==> src/rtl/apb_master.sv <==
// rtl/apb_master.sv - APB requester: turns single-beat valid/ready commands into SETUP/ACCESS transfers.
// Returns read data or a timeout flag on a one-cycle response strobe.
module apb_master #(
    parameter int ADDR_WIDTH     = 8,
    parameter int DATA_WIDTH     = 32,
    parameter int TIMEOUT_CYCLES = 16
) (
    input  logic                  PCLK,
    input  logic                  PRESETn,
    input  logic                  cmd_valid,
    output logic                  cmd_ready,
    input  logic                  cmd_write,
    input  logic [ADDR_WIDTH-1:0] cmd_addr,
    input  logic [DATA_WIDTH-1:0] cmd_wdata,
    output logic                  rsp_valid,
    output logic [DATA_WIDTH-1:0] rsp_rdata,
    output logic                  rsp_timeout,
    output logic                  PSEL,
    output logic                  PENABLE,
    output logic                  PWRITE,
    output logic [ADDR_WIDTH-1:0] PADDR,
    output logic [DATA_WIDTH-1:0] PWDATA,
    input  logic [DATA_WIDTH-1:0] PRDATA,
    input  logic                  PREADY
);

    // A zero timeout still needs a 1-bit counter so the logic stays well formed.
    localparam int CW = (TIMEOUT_CYCLES > 0) ? $clog2(TIMEOUT_CYCLES + 1) : 1;
    localparam logic [CW-1:0] TO_LIMIT = CW'(TIMEOUT_CYCLES);
    localparam logic [CW-1:0] CNT_MAX  = {CW{1'b1}};

    typedef enum logic [1:0] {
        ST_IDLE   = 2'd0,
        ST_SETUP  = 2'd1,
        ST_ACCESS = 2'd2
    } state_t;

    state_t          r_state;
    state_t          w_state_next;
    logic [CW-1:0]   r_wait_cnt;
    logic [CW-1:0]   w_cnt_inc;
    logic            w_accept;
    logic            w_timeout_hit;
    logic            w_done;
    logic            w_abort;

    assign cmd_ready = (r_state == ST_IDLE);
    assign w_accept  = cmd_valid && cmd_ready;
    assign w_cnt_inc = r_wait_cnt + CW'(1);

    // PREADY on the limit edge wins over the timeout because it is checked first below.
    assign w_timeout_hit = (TIMEOUT_CYCLES != 0) && !PREADY && (w_cnt_inc == TO_LIMIT);

    always_comb begin
        w_state_next = r_state;
        w_done       = 1'b0;
        w_abort      = 1'b0;
        case (r_state)
            ST_IDLE: begin
                if (w_accept) begin
                    w_state_next = ST_SETUP;
                end
            end
            ST_SETUP: begin
                w_state_next = ST_ACCESS;
            end
            ST_ACCESS: begin
                if (PREADY) begin
                    w_state_next = ST_IDLE;
                    w_done       = 1'b1;
                end else if (w_timeout_hit) begin
                    w_state_next = ST_IDLE;
                    w_abort      = 1'b1;
                end
            end
            default: begin
                w_state_next = ST_IDLE;
            end
        endcase
    end

    always_ff @(posedge PCLK or negedge PRESETn) begin
        if (!PRESETn) begin
            r_state    <= ST_IDLE;
            r_wait_cnt <= '0;
        end else begin
            r_state <= w_state_next;
            if (r_state == ST_SETUP) begin
                r_wait_cnt <= '0;
            end else if (r_state == ST_ACCESS && !PREADY && r_wait_cnt != CNT_MAX) begin
                r_wait_cnt <= w_cnt_inc;
            end
        end
    end

    // Bus controls are registered copies of the next state so they line up with r_state.
    always_ff @(posedge PCLK or negedge PRESETn) begin
        if (!PRESETn) begin
            PSEL        <= 1'b0;
            PENABLE     <= 1'b0;
            PWRITE      <= 1'b0;
            PADDR       <= '0;
            PWDATA      <= '0;
            rsp_valid   <= 1'b0;
            rsp_rdata   <= '0;
            rsp_timeout <= 1'b0;
        end else begin
            PSEL        <= (w_state_next != ST_IDLE);
            PENABLE     <= (w_state_next == ST_ACCESS);
            rsp_valid   <= w_done || w_abort;
            rsp_timeout <= w_abort;
            if (w_accept) begin
                PWRITE <= cmd_write;
                PADDR  <= cmd_addr;
                PWDATA <= cmd_wdata;
            end
            if (w_done) begin
                rsp_rdata <= PWRITE ? '0 : PRDATA;
            end else if (w_abort) begin
                rsp_rdata <= '0;
            end
        end
    end

endmodule

==> config.mk <==
export PLATFORM = asap7
export DESIGN_NAME = apb_master
export DESIGN_NICKNAME = d
export VERILOG_FILES = /design/src/rtl/apb_master.sv
export SDC_FILE = /design/constraint.sdc
export NUM_CORES = 1
export LEC_CHECK = 0
export BUFFER_PORTS_ARGS = -buffer_cell BUFx2_ASAP7_75t_R
export CAP_MARGIN = 20
export CORE_MARGIN = 1
export CORE_UTILIZATION = 45
export CORNER = BC
export DETAILED_ROUTE_END_ITERATION = 8
export GPL_TIMING_DRIVEN = 0
export PLACE_DENSITY = 0.86
export SYNTH_ARGS = -nofsm -noshare
export SYNTH_HDL_FRONTEND = slang
export SYNTH_SLANG_ARGS = --single-unit
==> constraint.sdc <==
# times in ps, capacitances in fF
create_clock -name PCLK -period 173 [get_ports PCLK]
set_input_delay 25.95 -clock PCLK [delete_from_list [all_inputs] [get_ports PCLK]]
set_output_delay 25.95 -clock PCLK [all_outputs]
set_load 1 [all_outputs]
# == Word level (Yosys, flattened, before mapping) ==
# Cells that the tools add are included.
# word_totals
reg_bits,84
input_bits,77
out_inout_bits,78
elab_cells,40
# op_classes
add_sub_neg,1
n_eq_ne,5
n_mux,14
n_reduce_logical,10
# op_table
operator,count
32-bit two-way mux,3
5-bit two-way mux,2
2-bit two-way mux,3
2-bit case mux with 3 select lines,1
2-bit nonzero test,3
5-bit by 1-bit adder with 5-bit output (second input constant),1
5-bit equality test (second input constant),1
1-bit two-way mux,5
5-bit != test (second input constant),1
2-bit equality test (second input constant),2
1-bit logical AND,4
2-bit by 1-bit equality test with 1-bit output (second input constant),1
2-bit zero test,1
1-bit zero test,1
1-bit logical OR,1

# == Depth between registers and ports, before layout ==
# Gate-level depths: netlist of the first run.
# depth
word_depth,8
depth_mapped,6
depth_no_buf,4

# == Worst setup path after synthesis of the first run ==
# OpenSTA, ideal clock, no wires.
# synth_timing
kind,register -> register
from,reg r_wait_cnt[0]
to,reg rsp_rdata[0]
setup_ps,5.7
arrival_ps,166.2
required_time_ps,167.3
path_slack_ps,1.1
path_stages_with_launch,6
cell_sequence,DFFASRHQNx1 OR4x1 OR2x2 AO21x2 BUFx6f AO32x1
# synth_via
elab_chain_len,7
# synth_lines
element,line,text
"start, declared",40,logic [CW-1:0] r_wait_cnt;
"start signal, assigned",91,r_wait_cnt <= w_cnt_inc;
5-bit by 1-bit adder with 5-bit output,49,assign w_cnt_inc = r_wait_cnt + CW'(1);
5-bit equality test,52,assign w_timeout_hit = (TIMEOUT_CYCLES != 0) && !PREADY && (w_cnt_inc == TO_LIMIT);
1-bit logical AND,52,
1-bit two-way mux,71,end else if (w_timeout_hit) begin
1-bit two-way mux,68,if (PREADY) begin
1-bit two-way mux,58,case (r_state)
2-bit nonzero test (no line),-,
"end signal, assigned",118,rsp_rdata <= PWRITE ? '0 : PRDATA;
"end, declared",16,"output logic [DATA_WIDTH-1:0] rsp_rdata,"
# Every way passes these cells.
# A chain may end at the register's enable or synchronous reset.

# == Worst setup path after layout of the first run ==
# layout_timing
from,reg r_wait_cnt[3]
to,reg rsp_rdata[26]
# The elaborated chain is that of the path after synthesis.

==> reports/results.txt, run 1 <==
The flow ran to the end, but the final reports show violations. The final reports fail on setup timing. Clock edge transition at the registers on the reported setup and hold paths: 27 ps.

At the worst endpoint, the required time is 215 ps. The top cell type by area accounts for 62.03% of the synthesized area. Average wire per standard cell: 1.822 um. The post-synthesis cell count was 331.

The first TritonRoute pass finished after 4 iterations. Power comes to 0.003321 W. For the cell area reported after detailed placement, the log shows 68.45 um^2. The fraction of layout instances using a drive strength above 1 came out at 46.28%. The via count of the first global-routing pass is 4442, and the remaining design rule violation count is 0. In this design, the stage delay of the slowest critical-path cell is 48 ps.

Summed over all nets, wire length on M3 after detailed routing comes to 729 um. The tools report the critical path endpoint category as a flip-flop. For the placeable core region, the log shows 111.5 um^2.

The kind of start point of the critical path is a flip-flop. TritonCTS built the clock tree. Detailed placement finished with a half-perimeter wire length of 908.5 um. The logs give 5750 MHz for the maximum clock frequency and 0 for the number of nets with antenna violations after routing. The number of synthesized register bits came out at 83. The vertical die dimension was 12.62 um; the die area was 159.2 um^2. Setup violations remaining at the end of the flow were counted as 6.

The worst clock skew on the final layout was 3.864 ps; the area used by multi-input combinational logic was 13.89 um^2. The share of the clock period used by the worst path after layout works out to 100.5%. The logs give -10.65 ps for the worst slack at placement and 785 for the final layout net count. The sum of routed wire length over all layers was 1441 um. The clock drives 83 sinks. The later pin in the worst-skew pair is clocked with a latency of 46 ps. After routing the design area is 79.49 um^2. The die boundary width was 12.62 um.

The biggest area contributor in the post-synthesis netlist is DFFASRHQNx1. The logs give 0 for the count of final hold-check violations and 0 for the global route total overflow. In the post-synthesis netlist, the biggest area contributors are DFFASRHQNx1 (62%), AO21x1 (7.4%), NOR2x1 (7.4%), AO32x1 (7.4%), INVx1 (7.2%). The detailed router finished its first iteration with 118 violations. The number of filler cells placed in the layout is 495. The post-synthesis to final-layout area growth was 56.71%; the post-layout instance count excluding filler cells was 791. The initialized floorplan defines 39 standard-cell rows. The cell depth of the worst min-delay path is 3, and the H-tree level count is 3. Headroom to the max-slew limit came out at 79.38%.

The worst register-to-register path has a depth of 5. The number of inserted diodes is 0. Largest buffer count on any clock path: 2.

The count of different cell masters after synthesis is 24, and the final weighted congestion in routability-driven placement is 0.5643. The effective utilization at floorplan is 45.51%. Across all layers, the routed design uses 4744 vias. The logs give 34.74 nW for the leakage power figure and 216 ps for the critical path arrival.

Setup slack of the critical path after layout: -0.9131 ps. M2 routed wirelength after detailed routing: 449 um. After detailed routing, the number of vias per cell comes to 5.997. The number of clock buffers added by TritonCTS is 9.

The slowest stage of the critical path belongs to the cell DFFASRHQNx1. Wire segments on M4 add up to 200 um in the final route. Cell at the root of the clock tree: BUFx2.

Each instance of the synthesized netlist takes up on average 0.1532 um^2. Maximum ir drop on the vdd rail: 17.03 mV. Walking the worst path, the cells encountered are OR4x1 > OR2x2 > AO21x2 > BUFx6f > AO32x1. Number of port buffers: 154. The number of pins with negative max-slew slack in the final report is 0, and the clock period minus final worst setup slack is 173.9 ps.

The category of the most critical setup path was reg2reg. After routing, the total negative slack on setup checks comes to -2.634 ps. For the global-route wire length before repair, the log shows 2122 um. The maximum number of pins on one net before global-route repair is 43. For the total of warnings raised by yosys, the log shows 1. The slew of the pin with the lowest slew margin came out at 65.99 ps. The tools report the post-synthesis instance area as 50.72 um^2. The tightest min-delay check is of the in2reg type. The tools report the number of top-level pins as 155. Of the synthesized area, sequential elements account for 62.03%.

Setup repair after global routing could not meet its margin everywhere. Counting tap cells, the placed design contains a total of 647 instances. The register area was 31.46 um^2.

The tool flagged a number of max-cap violations equal to 0. Power spread over the standard cell area amounts to 41780 nW/um^2. The overall routing resource usage came out at 10.20%. In this run the worst path has a maximum fanout of 10.
==> cell usage after synthesis <==
cell,count
AND2x2,2
NAND2x1,2
BUFx6f,3
OA211x2,1
OR5x1,1
AO21x2,1
DFFASRHQNx1,83
OR2x2,3
OR3x1,4
BUFx2,13
AOI21x1,1
AO21x1,43
NOR2x1,43
OR4x1,1
AND3x1,3
INVx1,84
XOR2x2,1
BUFx3,3
OA21x2,2
TIEHIx1,1
OAI21x1,2
AO32x1,32
AND4x1,1
NOR3x1,1
==> power breakdown <==
group	internal [W]	total, W	switching (W)
clock	0.000167	0.000399	0.000232
sequential	0.00116	0.00135	0.000194
combinational	0.000814	0.00157	0.000759
total	0.00214	0.00332	0.00118
==> per-stage QoR <==
stage          hold WS (ps)  util, %
6_report              4.338    71.32
5_1_grt             -0.2905    71.32
4_1_cts            0.004712    69.40
3_5_place_dp          30.82    61.42
3_3_place_gp          40.67    60.85
2_1_floorplan         9.047        -
==> flip-flops by register name, summed over array words and instances, names as in the netlist <==
signal	cells
PADDR	8
rsp_valid	1
r_wait_cnt	5
PSEL	1
rsp_timeout	1
PENABLE	1
rsp_rdata	32
r_state	1
PWDATA	32
PWRITE	1
==> path summary, 6_finish.rpt <==
path | start | endpoint | slack, ps
max in group asynchronous | PRESETn | PWDATA[12] | 109
min reg2reg | rsp_rdata[6] | rsp_rdata[6] | 47
max | r_wait_cnt[3] | rsp_rdata[26] | -0.9
min | PRDATA[13] | rsp_rdata[13] | 4
min in group asynchronous | PRESETn | rsp_rdata[7] | 10
max reg2reg | r_wait_cnt[3] | rsp_rdata[26] | -0.9
==> layout make-up <==
cell class | count | share of cell area, %
repair buffers | 284 | 26.78
multi-input cells | 144 | 17.48
inverters | 84 | 4.640
well taps | 78 | 2.861
clock buffers | 15 | 1.706
tie cells | 83 | 4.567
plain buffers | 19 | 2.293
clock inverters | 1 | 0.09171
flip-flops and latches | 83 | 39.58
==> cell usage in the layout, fill, tap and decap left out <==
master       instances
INVx2                1
BUFx2              296
AOI21x1              1
BUFx12               1
BUFx4f               3
BUFx8                1
OAI21x1              2
XOR2x2               1
OR3x1                4
DFFASRHQNx1         83
AND4x1               1
AO21x1              43
AND3x1               3
NAND2x1              2
AO32x1              32
TIEHIx1             83
OR5x1                1
INVx3                1
BUFx6f               3
OA211x2              1
INVx1               83
OR2x2                3
AO21x2               1
BUFx3               12
NOR3x1               1
OA21x2               2
OR4x1                1
BUFx16f              2
NOR2x1              43
AND2x2               2
==> worst max-delay path, delay by kind of cell (launching register included) <==
kind,cells,cell delay (ps)
AO/OA/AOI/OAI,2,48
AND/OR/NAND/NOR,2,52
flip-flops,1,48
buffers and inverters,1,19
==> what timing repair did <==
action / CTS / global route
gates resized for setup: 2 / 8
hold endpoints to repair: 114 / 26
hold buffers: 96 / 26
setup buffers: 5 / 1
setup endpoints to repair: 48 / 66
==> routing by layer <==
layer	global-route usage (%)	vias up	share of wire, %
M7	0	-	0
M6	0	0	0
M5	3.670	0	4.2
M4	3.947	82	14
M3	21.27	469	51
M2	21.23	2468	31
M1	-	1725	-
==> cell families (layout without fill, tap and decap cells) <==
kind of cell	count (synthesis)	after routing	synth area share, %
compound gates	82	82	16.30
buf+inv	103	403	10.49
flops	83	83	62.03
other cells	1	83	0.08623
xor+xnor	1	1	0.3162
simple gates	61	61	10.78
(Power assumes the default switching activity.)
==> inputs of run 2 (changes only) <==
--- a/config.mk
+++ b/config.mk
@@ -13,6 +13,8 @@
 export DETAILED_ROUTE_END_ITERATION = 8
 export GPL_TIMING_DRIVEN = 0
 export PLACE_DENSITY = 0.86
+export SLEW_MARGIN = 20
 export SYNTH_ARGS = -nofsm -noshare
 export SYNTH_HDL_FRONTEND = slang
 export SYNTH_SLANG_ARGS = --single-unit
+export TNS_END_PERCENT = 1
==> reports/results.txt, run 2 (synthesis gave the netlist of run 1 again) <==
Peak fanout along the critical path: 10 (unchanged). The maximum clock frequency was 5383 MHz (-6.4%). The run gives 122 (+3.4%) as the number of design-rule violations left by the first detailed-router iteration. The fraction of layout instances using a drive strength above 1 is 48.51% (+2.2 points). The tightest hold margin is 3.974 ps (-0.3636 ps). The site row count came out at 39 (unchanged). The cell at the root of the clock tree is BUFx2. The worst setup path is launched from a flip-flop.

The M2 routed wirelength after detailed routing was 462 um (+2.9%); the clock edge transition at the registers on the reported setup and hold paths was 29 ps (+3 ps). The clock period minus final worst setup slack is 185.8 ps (+11.86 ps), and the relative slew slack is 71.90% (-7.5 points). The global-route wire length before repair was 2199 um (+3.6%). Design area: 81.76 um^2 (+2.9%).

Setup repair after global routing could not meet its margin everywhere. The H-tree level count is 3 (unchanged). The post-layout instance count excluding filler cells was 814 (+2.9%). The insertion delay to the later sink of the worst-skew pair is 47 ps (about the same), and the summed negative setup slack over all endpoints is -320.8 ps (-318.1 ps).

The number of sinks driven by the clock tree came out at 83 (unchanged). The logs give 0 (unchanged) for the global route total overflow and 36.54 nW (+5.2%) for the leakage power figure. The run gives 911.6 um (+0.34%) as the half-perimeter wire length of the detailed placement result.

The tools report the number of top-level pins as 155 (unchanged). The final count of negative-setup-slack endpoints was 30 (+24); the placeable core region was 111.5 um^2 (unchanged). The library cells used most frequently in the layout, excluding fill and tap cells, are BUFx2 (313), DFFASRHQNx1 (83), TIEHIx1 (83). The worst setup path is of the reg2reg kind. The logs give 45.51% (unchanged) for the effective utilization at floorplan and 1474 um (+2.3%) for the sum of routed wire length over all layers. The remaining design rule violation count is 0 (unchanged), and the average wire per standard cell is 1.811 um (-0.60%). The max capacitance violation total is 0 (unchanged).

The number of cells in the design after placement is 647 (unchanged). For the first-pass detailed-route iteration total, the log shows 4 (unchanged). The overall power was 0.003449 W (+3.8%); the internal power summed over all cells was 0.002237 W (+4.8%). The tools report the setup slack of the critical path after layout as -12.78 ps (-11.86 ps). The ratio of total power to cell area was 42180 nW/um^2 (+0.96%).

The logs give 68.45 um^2 (unchanged) for the cell area reported after detailed placement and 10.49% (+0.29 points) for the overall routing resource usage. The net switching power figure came out at 0.001211 W (+2.2%). The tools report the detailed-route via count as 4805 (+1.3%). The run gives 808 (+2.9%) as the final layout net count. The logs give 2 (unchanged) for the largest buffer count on any clock path and 0 (unchanged) for the number of nets with antenna violations after routing.

The logs give 36 (-16%) for the maximum number of pins on one net before global-route repair and 0 (unchanged) for the number of pins with negative max-slew slack in the final report. The number of vias per cell is 5.903 (-1.6%), and the number of inserted diodes is 0 (unchanged). The switching power share of the total was 35.12% (-0.56 points).

The min-delay analysis places its worst path in the category in2reg. The worst clock skew on the final layout came out at 3.601 ps (-0.2628 ps). The critical path arrival was 230 ps (+14 ps); the vertical die dimension was 12.62 um (unchanged). The count of final hold-check violations came out at 0 (unchanged). Critical path endpoint category: a flip-flop.

For the wire length on M4, the log shows 181 um (-9.5%). The run gives 217 ps (+2 ps) as the required time of the worst setup path. The maximum ir drop on the vdd rail came out at 20.28 mV (+19%). The part of the power in combinational logic is 46.2% (-1.2 points). The die boundary width was 12.62 um (unchanged). The slew of the pin with the lowest slew margin came out at 89.92 ps (+23.93 ps). For the final weighted congestion in routability-driven placement, the log shows 0.5643 (unchanged). The post-synthesis to final-layout area growth came out at 61.20%. The proportion of power drawn by the clock network was 14.4% (+2.4 points).

The CTS buffer count was 9 (unchanged). The tools report the die area as 159.2 um^2 (unchanged). The total length of routed M3 wires came out at 778 um (+6.7%). In the final layout, the registers with the most flip-flops are PWDATA x32, rsp_rdata x32, PADDR x8. TritonCTS built the clock tree. The run gives 4615 (+3.9%) as the via count of the first global-routing pass. Share of the clock period used by the worst path after layout: 107.4% (+6.9 points). Leaving out fill and tap cells, the most frequent cell in the layout is BUFx2. Number of filler cells placed in the layout: 476 (-3.8%). The run finished, with violations left.

The power share of the sequential group is 39.4% (-1.2 points). The final reports fail on setup timing. The number of port buffers was 154 (unchanged).
## run 2: critical path, stage by stage, from the launching register on
cell and delay (ps):
DFFASRHQNx1 59, OR4x1 33, OR2x2 21, AO21x2 25, BUFx6f 18, AO32x1 24
## run 2: what timing repair did
| item | CTS | global route |
|---|---|---|
| endpoints found under the setup margin | 55 | 72 |
| endpoints found under the hold margin | 97 | 29 |
| setup buffers | 1 | 6 |
| gates resized for setup | 6 | 11 |
| cloned | 0 | 0 |
| hold buffers | 115 | 29 |
| pin swaps | 1 | 3 |
## run 2: path summary, 6_finish.rpt
kind | depth (start not counted) | from | endpoint | slack [ps]
min | 3 | PRDATA[27] | rsp_rdata[27] | 4
max in group asynchronous | 4 | PRESETn | PWDATA[6] | 99
min in group asynchronous | 3 | PRESETn | rsp_rdata[10] | 11
max reg2reg | 5 | r_wait_cnt[0] | rsp_rdata[11] | -13
min reg2reg | 2 | rsp_rdata[27] | rsp_rdata[27] | 47
max | 5 | r_wait_cnt[0] | rsp_rdata[11] | -13
## run 2: power by group through the flow
stage	Clock, W	Combinational, W	Sequential, W
floorplan	0	0.000902	0.00136
global placement	0	0.00139	0.00138
detailed placement	0	0.00142	0.00138
CTS	0.000496	0.00150	0.00136
global route	0.000519	0.00167	0.00138
finish	0.000496	0.00159	0.00136
## run 2: layout make-up
type                    instances  area (um^2)  area share, %
clock buffers                  14        1.706          2.086
well taps                      78        2.274          2.782
tie cells                      83        3.630          4.440
repair buffers                307        22.99          28.12
inverters                      84        3.703          4.529
clock inverters                 2       0.1458         0.1783
plain buffers                  19        1.910          2.336
multi-input cells             144        13.94          17.05
flip-flops and latches         83        31.46          38.48
## run 2: stage by stage
stage,utilization [%],worst slack (ps)
2_1_floorplan,-,1.063
4_1_cts,70.77,-14.51
3_5_place_dp,61.42,-10.67
3_3_place_gp,60.85,-8.584
6_report,73.36,-12.78
5_1_grt,73.36,-16.58
## run 2: layer usage
metal | GRT usage [%] | part of all wire [%]
M2 | 20.86 | 31
M3 | 23.03 | 53
M4 | 3.897 | 12
M5 | 3.466 | 3.5
M6 | 0 | 0
M7 | 0 | 0
